**src/rtl/usc_rv_wb_pkg.sv**
```systemverilog
// Shared types and constants for the integer writeback arbiter.
// Optional feature macro used by the top: USC_RV_WB_PERF_EN (stall counter).
package usc_rv_wb_pkg;

  localparam int XLEN_DEF     = 64;
  localparam int ATAG_W_DEF   = 5;
  localparam int NUM_SLOW_SRC = 3;

  // Slow (handshaked) result sources, in round-robin scan order.
  typedef enum logic [1:0] {
    SRC_MC  = 2'd0,
    SRC_LD  = 2'd1,
    SRC_SYS = 2'd2
  } slow_src_e;

  // One result request at the default widths.
  typedef struct packed {
    logic                  vld;
    logic [ATAG_W_DEF-1:0] atag;
    logic [XLEN_DEF-1:0]   data;
  } wb_req_t;

  // Cyclic successor over the three slow sources (mc -> ld -> sys -> mc).
  function automatic logic [1:0] rr_next(input logic [1:0] p);
    return (p == 2'(SRC_SYS)) ? 2'(SRC_MC) : p + 2'd1;
  endfunction

endpackage

```
**src/rtl/usc_rv_wb_rr_sel.sv**
```systemverilog
// Three-requester round-robin picker granting up to two requesters per cycle.
// The scan starts at ptr; each grant gets a slot (0 = first free port,
// 1 = second free port). ptr_next is the source after the last grant,
// or ptr unchanged when nothing is granted.
module usc_rv_wb_rr_sel
  import usc_rv_wb_pkg::*;
(
  input  logic [2:0] req,
  input  logic [1:0] num_free,
  input  logic [1:0] ptr,
  output logic [2:0] gnt,
  output logic [2:0] slot,
  output logic [1:0] ptr_next
);

  logic [1:0] w_idx;
  logic [1:0] w_cnt;
  logic [1:0] w_last;

  // Cyclic scan from ptr, granting while free ports remain.
  always_comb begin
    gnt    = '0;
    slot   = '0;
    w_cnt  = '0;
    w_last = ptr;
    w_idx  = ptr;
    for (int i = 0; i < NUM_SLOW_SRC; i++) begin
      if (req[w_idx] && (w_cnt < num_free)) begin
        gnt[w_idx]  = 1'b1;
        slot[w_idx] = w_cnt[0];
        w_cnt       = w_cnt + 2'd1;
        w_last      = w_idx;
      end
      w_idx = rr_next(w_idx);
    end
    ptr_next = (|gnt) ? rr_next(w_last) : ptr;
  end

endmodule

```
**src/rtl/usc_rv_wb_arb.sv**
```systemverilog
// Writeback arbiter for the two integer register-file write ports.
// ALU0/ALU1 own ports 0/1; mc/ld/sys share leftover ports round-robin.
// A starvation monitor raises iss_alu_block_o so waiting slow results drain.
// Optional: define USC_RV_WB_PERF_EN to add the wb_stall_cnt_o counter.
module usc_rv_wb_arb
  import usc_rv_wb_pkg::*;
#(
  parameter int XLEN       = XLEN_DEF,
  parameter int ATAG_W     = ATAG_W_DEF,
  parameter int STARVE_MAX = 8
) (
  input  logic              clk,
  input  logic              reset_n,
  input  logic              alu0_res_vld,
  input  logic [ATAG_W-1:0] alu0_res_atag,
  input  logic [XLEN-1:0]   alu0_res_data,
  input  logic              alu1_res_vld,
  input  logic [ATAG_W-1:0] alu1_res_atag,
  input  logic [XLEN-1:0]   alu1_res_data,
  input  logic              mc_res_vld,
  input  logic [ATAG_W-1:0] mc_res_atag,
  input  logic [XLEN-1:0]   mc_res_data,
  output logic              mc_res_rdy,
  input  logic              ld_res_vld,
  input  logic [ATAG_W-1:0] ld_res_atag,
  input  logic [XLEN-1:0]   ld_res_data,
  output logic              ld_res_rdy,
  input  logic              sys_res_vld,
  input  logic [ATAG_W-1:0] sys_res_atag,
  input  logic [XLEN-1:0]   sys_res_data,
  output logic              sys_res_rdy,
  output logic              iss_alu_block_o,
  output logic              rf_wr0_en,
  output logic [ATAG_W-1:0] rf_wr0_addr,
  output logic [XLEN-1:0]   rf_wr0_data,
  output logic              rf_wr1_en,
  output logic [ATAG_W-1:0] rf_wr1_addr,
  output logic [XLEN-1:0]   rf_wr1_data,
  output logic              wb_conflict_o
`ifdef USC_RV_WB_PERF_EN
  ,
  output logic [31:0]       wb_stall_cnt_o
`endif
);

  localparam int CNT_W = $clog2(STARVE_MAX + 1);

  logic [NUM_SLOW_SRC-1:0] w_slow_vld;
  logic [ATAG_W-1:0]       w_slow_atag [NUM_SLOW_SRC];
  logic [XLEN-1:0]         w_slow_data [NUM_SLOW_SRC];
  logic [NUM_SLOW_SRC-1:0] w_gnt_raw;
  logic [NUM_SLOW_SRC-1:0] w_gnt;
  logic [NUM_SLOW_SRC-1:0] w_slot;
  logic [NUM_SLOW_SRC-1:0] w_at_max;
  logic [1:0]              w_num_free;
  logic [1:0]              w_rr_ptr_next;
  logic [1:0]              r_rr_ptr;

  logic                    w_p1_slot;
  logic                    w_p0_vld;
  logic [ATAG_W-1:0]       w_p0_atag;
  logic [XLEN-1:0]         w_p0_data;
  logic                    w_p1_vld;
  logic [ATAG_W-1:0]       w_p1_atag;
  logic [XLEN-1:0]         w_p1_data;
  logic                    w_en0;
  logic                    w_en1;
  logic                    w_conflict;

  logic                    r_wr0_en;
  logic [ATAG_W-1:0]       r_wr0_addr;
  logic [XLEN-1:0]         r_wr0_data;
  logic                    r_wr1_en;
  logic [ATAG_W-1:0]       r_wr1_addr;
  logic [XLEN-1:0]         r_wr1_data;
  logic                    r_conflict;
  logic                    r_block;

  assign w_slow_vld = {sys_res_vld, ld_res_vld, mc_res_vld};
  assign w_slow_atag[SRC_MC]  = mc_res_atag;
  assign w_slow_atag[SRC_LD]  = ld_res_atag;
  assign w_slow_atag[SRC_SYS] = sys_res_atag;
  assign w_slow_data[SRC_MC]  = mc_res_data;
  assign w_slow_data[SRC_LD]  = ld_res_data;
  assign w_slow_data[SRC_SYS] = sys_res_data;

  // Ports not claimed by a valid ALU result are available to slow sources.
  assign w_num_free = {1'b0, ~alu0_res_vld} + {1'b0, ~alu1_res_vld};

  usc_rv_wb_rr_sel u_rr_sel (
    .req      (w_slow_vld),
    .num_free (w_num_free),
    .ptr      (r_rr_ptr),
    .gnt      (w_gnt_raw),
    .slot     (w_slot),
    .ptr_next (w_rr_ptr_next)
  );

  // Grants are suppressed while reset is held so no handshake completes.
  assign w_gnt       = w_gnt_raw & {NUM_SLOW_SRC{reset_n}};
  assign mc_res_rdy  = w_gnt[SRC_MC];
  assign ld_res_rdy  = w_gnt[SRC_LD];
  assign sys_res_rdy = w_gnt[SRC_SYS];

  // Round-robin pointer update after any slow grant.
  always_ff @(posedge clk or negedge reset_n) begin
    if (!reset_n) r_rr_ptr <= 2'(SRC_MC);
    else          r_rr_ptr <= w_rr_ptr_next;
  end

  // Steer ALU results and slot-ordered slow grants onto the two ports.
  always_comb begin
    w_p0_vld  = 1'b0;
    w_p0_atag = '0;
    w_p0_data = '0;
    w_p1_vld  = 1'b0;
    w_p1_atag = '0;
    w_p1_data = '0;
    // Port 1 takes the first slow grant when ALU0 holds port 0.
    w_p1_slot = ~alu0_res_vld;
    if (alu0_res_vld) begin
      w_p0_vld  = 1'b1;
      w_p0_atag = alu0_res_atag;
      w_p0_data = alu0_res_data;
    end else begin
      for (int s = 0; s < NUM_SLOW_SRC; s++) begin
        if (w_gnt[s] && !w_slot[s]) begin
          w_p0_vld  = 1'b1;
          w_p0_atag = w_slow_atag[s];
          w_p0_data = w_slow_data[s];
        end
      end
    end
    if (alu1_res_vld) begin
      w_p1_vld  = 1'b1;
      w_p1_atag = alu1_res_atag;
      w_p1_data = alu1_res_data;
    end else begin
      for (int s = 0; s < NUM_SLOW_SRC; s++) begin
        if (w_gnt[s] && (w_slot[s] == w_p1_slot)) begin
          w_p1_vld  = 1'b1;
          w_p1_atag = w_slow_atag[s];
          w_p1_data = w_slow_data[s];
        end
      end
    end
  end

  // Tag 0 is consumed but never written; equal nonzero tags let port 1 win.
  assign w_en0      = w_p0_vld && (w_p0_atag != '0);
  assign w_en1      = w_p1_vld && (w_p1_atag != '0);
  assign w_conflict = w_en0 && w_en1 && (w_p0_atag == w_p1_atag);

  // Register the write ports one cycle after selection.
  always_ff @(posedge clk or negedge reset_n) begin
    if (!reset_n) begin
      r_wr0_en   <= 1'b0;
      r_wr0_addr <= '0;
      r_wr0_data <= '0;
      r_wr1_en   <= 1'b0;
      r_wr1_addr <= '0;
      r_wr1_data <= '0;
      r_conflict <= 1'b0;
    end else begin
      r_wr0_en   <= w_en0 && !w_conflict;
      r_wr0_addr <= w_p0_atag;
      r_wr0_data <= w_p0_data;
      r_wr1_en   <= w_en1;
      r_wr1_addr <= w_p1_atag;
      r_wr1_data <= w_p1_data;
      r_conflict <= w_conflict;
    end
  end

  // Per-source wait counters, saturating at STARVE_MAX.
  genvar gi;
  generate
    for (gi = 0; gi < NUM_SLOW_SRC; gi++) begin : g_starve
      logic [CNT_W-1:0] r_cnt;

      // Count waiting cycles; clear when granted or idle.
      always_ff @(posedge clk or negedge reset_n) begin
        if (!reset_n)                         r_cnt <= '0;
        else if (!w_slow_vld[gi] || w_gnt[gi]) r_cnt <= '0;
        else if (r_cnt != CNT_W'(STARVE_MAX)) r_cnt <= r_cnt + 1'b1;
      end

      assign w_at_max[gi] = (r_cnt == CNT_W'(STARVE_MAX));
    end
  endgenerate

  // Block ALU issue the cycle after any source has waited STARVE_MAX cycles.
  always_ff @(posedge clk or negedge reset_n) begin
    if (!reset_n) r_block <= 1'b0;
    else          r_block <= |w_at_max;
  end

`ifdef USC_RV_WB_PERF_EN
  logic [31:0] r_stall_cnt;

  // Count cycles where some slow source waits without a grant (wrapping).
  always_ff @(posedge clk or negedge reset_n) begin
    if (!reset_n) r_stall_cnt <= '0;
    else          r_stall_cnt <= r_stall_cnt + 32'(|(w_slow_vld & ~w_gnt));
  end

  assign wb_stall_cnt_o = r_stall_cnt;
`endif

  assign rf_wr0_en       = r_wr0_en;
  assign rf_wr0_addr     = r_wr0_addr;
  assign rf_wr0_data     = r_wr0_data;
  assign rf_wr1_en       = r_wr1_en;
  assign rf_wr1_addr     = r_wr1_addr;
  assign rf_wr1_data     = r_wr1_data;
  assign wb_conflict_o   = r_conflict;
  assign iss_alu_block_o = r_block;

endmodule

```
**config.mk**
```make
export PLATFORM = asap7
export DESIGN_NAME = usc_rv_wb_arb
export DESIGN_NICKNAME = d
export VERILOG_FILES = /design/src/rtl/usc_rv_wb_pkg.sv /design/src/rtl/usc_rv_wb_rr_sel.sv /design/src/rtl/usc_rv_wb_arb.sv
export SDC_FILE = /design/constraint.sdc
export NUM_CORES = 1
export LEC_CHECK = 0
export ABC_AREA = 1
export BUFFER_PORTS_ARGS = -buffer_cell BUFx2_ASAP7_75t_R
export CORE_ASPECT_RATIO = 2
export CORE_MARGIN = 1.5
export CORE_UTILIZATION = 50
export CORNER = BC
export DETAILED_ROUTE_END_ITERATION = 8
export GPL_TIMING_DRIVEN = 0
export PLACE_DENSITY = 0.84
export SETUP_SLACK_MARGIN = 5.0
export SYNTH_ARGS = -nofsm -noshare
export SYNTH_HDL_FRONTEND = slang
export SYNTH_SLANG_ARGS = --single-unit
```
**constraint.sdc**
```tcl
# times in ps, capacitances in fF
create_clock -name clk -period 830 [get_ports clk]
set_input_delay 83 -clock clk [delete_from_list [all_inputs] [get_ports clk]]
set_output_delay 83 -clock clk [all_outputs]
set_load 1 [all_outputs]
```
==> out/results.txt, run 1 <==
Number of routed nets with antenna violations = 0
DP Wirelength = 4.36 mm
RSZ-0062 raised after global routing = false
CTS tree = done
M4 wire length = 1.06 mm
Number of max-cap violations = 0
Register area share after synthesis = 0.441
CTS root buf = BUFx8
Vias in the first global route = 12130
Hold WC Path Type = input port to async pin
All-layer global routing usage = 0.162
Power per cell area = 7040 nW/um^2
Synthesized cell area = 134 sq um
Slew Viols, Final = 0
Die W = 14.6 microns
Synth cell types = 33
Peak supply drop = 2.23 mV
Run status = finished, final reports clean
Post-CTS setup buffer count = 0
Top-area cell type share of the netlist area = 0.441
Sw Share = 0.352
Die ar. = 381 sq um
Port buffer count = 494
Clock network power share = 0.275
Final Skew = 5.22 ps
Ant. Diodes = 0
CP Capture Type = output pin
TritonCTS Buffers = 17
Worst Max-Slew Pin Slew = 158 ps
Hold Fails Final Rpt = 0
Placement row count = 85
Yosys warns = 1
Final setup violation count = 0
Routed length on M2 = 1.28 mm
Initial Util = 0.506
Reg power frac = 0.274
Pint = 0.866 mW
Final net count = 1965
Grt total ovfl = 0
Ys async rst share = 1.00
Htree depth = 4
Worst Path Arrival = 334 ps
Core Area = 265 sq um
Clk slew on worst S/H paths = 10 ps
Final min period = 417 ps
Pre-antenna DRT Iters = 5
Required @ worst endpoint = 747 ps
M3 wire length = 2.48 mm
Worst-path fanout max = 10
DR iter-0 viols = 417
P_sw = 0.470 mW
Placer Congestion = 0.635
Ratio of cells with drive above 1 in the final layout = 0.440
Fmax = 2400 MHz
Synth area leaders = DFFASRHQNx1, AO221x1, OA22x2
Die Y = 26.2 microns
Leading area contributor after synthesis = DFFASRHQNx1
Reg-to-Reg Start = r_rr_ptr[0]
Post-synthesis cell count = 943
Largest net degree at the start of global routing = 58
Worst r2r dst = rf_wr1_data[22]
Post-Route WL = 5.27 mm
IO Pins = 497
Ys flop type = DFFASRHQNx1
Gate power share = 0.451
Clk Latency, worst-skew pair = 61 ps
Setup TNS = 0 ps
CP Class = register to output pin
Setup crit start kind = register
Synthesized flop and latch total = 156
Area grow syn2layout = 41.6%
Tcrit/Tclk final = 0.503
Routed vias/inst = 7.38
First-pass GRT wire length = 7.38 mm
Slew headroom = 0.508
Mapped Avg Cell Area = 0.142 sq um
R2R Setup Slk = 458 ps
Leakage = 87.1 nW
Final Core Density = 0.716
# clock sinks = 156
Post_cts resized = 0
CTS Buffer Depth = 2
Drt drc = 0
Count leader, synth = INVx1
Synth cell count leaders = INVx1, DFFASRHQNx1, AO21x1
Detailed-route via count = 13231
Finished Cell Area = 190 sq um
Dpl cell area = 183 sq um
# hold bufs at CTS = 0
Drt wl/cell = 2.94 microns
Worst Reg-to-Reg Cells = 16
Layout filler cell count = 1404
-- power groups by stage --
stage / logic, mW / clock network [mW] / registers, mW
floorplan: 0.406 / 0 / 0.368
global placement: 0.592 / 0 / 0.371
detailed placement: 0.599 / 0 / 0.371
CTS: 0.600 / 0.369 / 0.366
global route: 0.626 / 0.379 / 0.368
finish: 0.603 / 0.368 / 0.366
-- registers in the layout (all words and copies together) (netlist names) --
name / cells
rf_wr0_data: 64
rf_wr1_data: 64
g_starve.r_cnt: 12
rf_wr0_addr: 5
rf_wr1_addr: 5
r_rr_ptr: 2
iss_alu_block_o: 1
rf_wr0_en: 1
rf_wr1_en: 1
wb_conflict_o: 1
-- worst max path at each step --
stage / cells after the start / slack, ps / to / start
6_report: 12 / 413 / ld_res_rdy / r_rr_ptr[1]
5_1_grt: 12 / 400 / ld_res_rdy / r_rr_ptr[1]
4_1_cts: 12 / 414 / ld_res_rdy / r_rr_ptr[1]
3_5_place_dp: 16 / 416 / rf_wr1_data[45] / ld_res_vld
3_3_place_gp: 8 / 234 / rf_wr1_data[35] / reset_n
2_1_floorplan: 17 / 481 / wb_conflict_o / ld_res_vld
-- kinds of logic (layout without fill, tap and decap cells) --
| kind of cell | count (synthesis) | in the layout | share of synthesized area |
|---|---|---|---|
| compound gates | 369 | 369 | 0.341 |
| flops | 156 | 156 | 0.441 |
| other cells | 1 | 156 | 0.000326 |
| simple gates | 132 | 132 | 0.0981 |
| buf+inv | 275 | 801 | 0.108 |
| xor+xnor | 10 | 10 | 0.0120 |
-- cell type report --
cell class              instances  area [sq um]  share of cell area
clock inverters                 3         0.233             0.00123
tie cells                     156          6.82              0.0359
clock buffers                  27          7.14              0.0376
multi-input cells             511          60.4               0.318
flip-flops and latches        156          59.1               0.311
repair buffers                496          36.7               0.193
inverters                     203          8.97              0.0472
plain buffers                  72          5.53              0.0291
well taps                     170          4.96              0.0261
-- per-layer routing --
layer | vias to the layer above | GRT usage | share of wire
M2 | 6755 | 0.281 | 0.24
M5 | 2 | 0.0810 | 0.085
M3 | 1623 | 0.332 | 0.47
M7 | - | 0 | 0
M4 | 318 | 0.104 | 0.20
M6 | 0 | 0 | 0.00057
M1 | 4533 | - | -
-- metrics by stage --
stage               setup WS [ps]  hold WS [ps]  instances  total power, mW
floorplan                     481          44.7       1098            0.774
global placement              234          46.9       1762            0.963
detailed placement            416          47.7       1764            0.969
CTS                           414          33.4       1794             1.34
global route                  400          33.4       1794             1.37
finish                        413          31.5       1794             1.34
-- worst max-delay path, stage by stage, from the launching register on --
cell and delay (ps):
DFFASRHQNx1 47, BUFx12f 19, INVx2 13, NAND2x1 12, OAI21x1 16, NOR2x2 14
NOR2x1 10, NAND2x1 25, NOR2x1 18, NOR2x1 15, AOI21x1 27, BUFx2 32
BUFx2 19
-- placed cells by master, fill, tap and decap left out, types with 8 or more instances in the layout --
cell / n
BUFx2: 564
INVx1: 199
DFFASRHQNx1: 156
TIEHIx1: 156
AO21x1: 70
AO32x1: 64
OA22x2: 64
AO22x1: 64
AO221x1: 64
NOR2x1: 42
NAND2x1: 32
OAI21x1: 20
BUFx16f: 18
AND2x2: 17
AOI21x1: 15
XNOR2x2: 9
NAND2x2: 8
AND3x1: 8
NAND3x1: 8
No activity file was read; power rests on OpenSTA's default activity.
==> run 2, diff against run 1 <==
--- a/config.mk
+++ b/config.mk
@@ -9,11 +9,11 @@
 export BUFFER_PORTS_ARGS = -buffer_cell BUFx2_ASAP7_75t_R
 export CORE_ASPECT_RATIO = 2
 export CORE_MARGIN = 1.5
-export CORE_UTILIZATION = 50
+export CORE_UTILIZATION = 49
 export CORNER = BC
 export DETAILED_ROUTE_END_ITERATION = 8
 export GPL_TIMING_DRIVEN = 0
-export PLACE_DENSITY = 0.84
+export PLACE_DENSITY = 0.83
 export SETUP_SLACK_MARGIN = 5.0
 export SYNTH_ARGS = -nofsm -noshare
 export SYNTH_HDL_FRONTEND = slang
==> constraint.sdc (replaced) <==
# times in ps, capacitances in fF
create_clock -name clk -period 440 [get_ports clk]
set_input_delay 44 -clock clk [delete_from_list [all_inputs] [get_ports clk]]
set_output_delay 44 -clock clk [all_outputs]
set_load 1 [all_outputs]
==> run 2 against run 1 <==
Final cell count rose by 8.9%. Routed wire length rose by 5.4%. Clock power is 79% higher. Sequential share of layout area shrank 1.7 points. Worst hold slack worse by 31 ps. Design area is 5.9% higher. Global-route usage increased by 0.32 points. Sequential cell count stayed put. Count of clock-buffer cells in the layout decreased by 4. Non-clock buffer count up 156. First-iteration DRC count is 12% higher. Critical path type is now register to register.
==> out/results.txt, run 2 (synthesis gave the netlist of run 1 again) <==
Area grow syn2layout = 50.0%
Commonest non-fill, non-tap cell in the layout = BUFx2
DP Wirelength = 4.36 mm
Critical path depth in cells = 17
Pre-antenna DRT Iters = 4
Pre-CTS WS = 66.0 ps
CTS root buf = BUFx8
Buf+Inv Stages, Crit Path = 6
Final min period = 390 ps
CP Capture Type = register
# clock sinks = 156
Worst Path Arrival = 444 ps
Run status = finished, final reports clean
Final Core Density = 0.743
Routed vias/inst = 7.30
Drt wl/cell = 2.85 microns
TritonCTS Buffers = 17
Clk Latency, worst-skew pair = 62 ps
# hold bufs at CTS = 148
Grt total ovfl = 0
Top cell by count, worst path = NOR2x1
Post_cts resized = 0
Post-Route WL = 5.56 mm
Core Area = 271 sq um
Number of max-cap violations = 0
CTS tree = done
Slew Viols, Final = 0
Drt drc = 0
CTS Buffer Depth = 2
Slew headroom = 0.641
Placer Congestion = 0.623
Required @ worst endpoint = 494 ps
Final Skew = 5.35 ps
Ratio of cells with drive above 1 in the final layout = 0.489
Total power = 2.56 mW
Vias in the first global route = 12869
Hold WC Path Type = input port to register
Delay-heaviest family, CP = buffers and inverters
Worst hold slack = 0.468 ps
Die Y = 26.4 microns
Number of routed nets with antenna violations = 0
Worst hold stages = 2
Clk slew on worst S/H paths = 11 ps
RSZ-0062 raised after global routing = false
Htree depth = 4
DR iter-0 viols = 466
Final net count = 2121
Initial Util = 0.495
Setup crit start kind = register
Die ar. = 388 sq um
Worst-path fanout max = 10
Final setup violation count = 0
Ant. Diodes = 0
Crit-path cells = BUFx12f -> INVx2 -> NAND2x1 -> OAI21x1 -> NOR2x2 -> NOR2x1 -> NAND2x1 -> NOR2x1 -> NOR2x1 -> AOI21x1 -> OAI21x1 -> INVx1 -> BUFx3 -> BUFx2 -> AO22x1 -> AO221x1 -> BUFx2
Leakage = 93.7 nW
CP max stage cell = DFFASRHQNx1
M3 wire length = 2.69 mm
Final setup margin = 50.5 ps
Fmax = 2570 MHz
Hold Fails Final Rpt = 0
Routed length on M2 = 1.52 mm
Largest net degree at the start of global routing = 60
Power per cell area = 12700 nW/um^2
First-pass GRT wire length = 7.72 mm
IO Pins = 497
Detailed-route via count = 14261
M4 wire length = 983 microns
Post-CTS setup buffer count = 0
Port buffer count = 494
Commonest non-fill, non-tap cells in the layout = BUFx2, INVx1, DFFASRHQNx1, TIEHIx1, AO21x1
Max incr delay on CP = 47 ps
Tcrit/Tclk final = 0.885
Die W = 14.7 microns
Placement row count = 86
CP Class = register to register
Peak supply drop = 5.28 mV
All-layer global routing usage = 0.165
Worst Reg-to-Reg Cells = 17
Worst Max-Slew Pin Slew = 115 ps
[run 2: changes by cell type in the layout (fill, tap and decap cells not counted), sizes merged]
cell	change
BUF	+152
INV	+5
[run 2: worst paths after layout]
check | start | end | slack (ps)
worst max-delay path | r_rr_ptr[1] | rf_wr1_data[41] | 50
worst min-delay path | ld_res_data[29] | rf_wr1_data[29] | 0.5
worst max register to register | r_rr_ptr[1] | rf_wr1_data[41] | 50
worst min register to register | g_starve[2].r_cnt[0] | g_starve[2].r_cnt[0] | 47
max in group asynchronous | reset_n | rf_wr1_data[12] | 341
min in group asynchronous | reset_n | rf_wr1_data[44] | 7
[run 2: per-layer routing]
| metal | global-route usage | up-vias | part of all wire |
|---|---|---|---|
| M4 | 0.0803 | 312 | 0.18 |
| M6 | 0 | 0 | 0 |
| M3 | 0.343 | 1735 | 0.48 |
| M1 | - | 4846 | - |
| M7 | 0 | - | 0 |
| M5 | 0.0703 | 4 | 0.067 |
| M2 | 0.316 | 7364 | 0.27 |
[run 2: metrics by stage]
stage	cells	area (sq um)	setup TNS (ps)
floorplan	1098	141	0
global route	1953	201	0
detailed placement	1767	183	0
global placement	1764	182	-10423
CTS	1946	201	0
finish	1953	201	0
[run 2: cell type report]
| type | instances | area (sq um) |
|---|---|---|
| tie cells | 156 | 6.82 |
| clock buffers | 23 | 6.23 |
| plain buffers | 72 | 5.53 |
| clock inverters | 8 | 0.700 |
| flip-flops and latches | 156 | 59.1 |
| well taps | 172 | 5.02 |
| fillers | 1314 | 69.7 |
| multi-input cells | 511 | 60.4 |
| repair buffers | 652 | 48.3 |
| inverters | 203 | 8.97 |
[run 2: report_power, final]
part	total (mW)	leakage, nW	internal, mW	switching [mW]
Clock	0.657	6.71	0.413	0.245
Combinational	1.21	69.2	0.570	0.637
Sequential	0.691	17.8	0.644	0.0470
Total	2.56	93.7	1.63	0.929
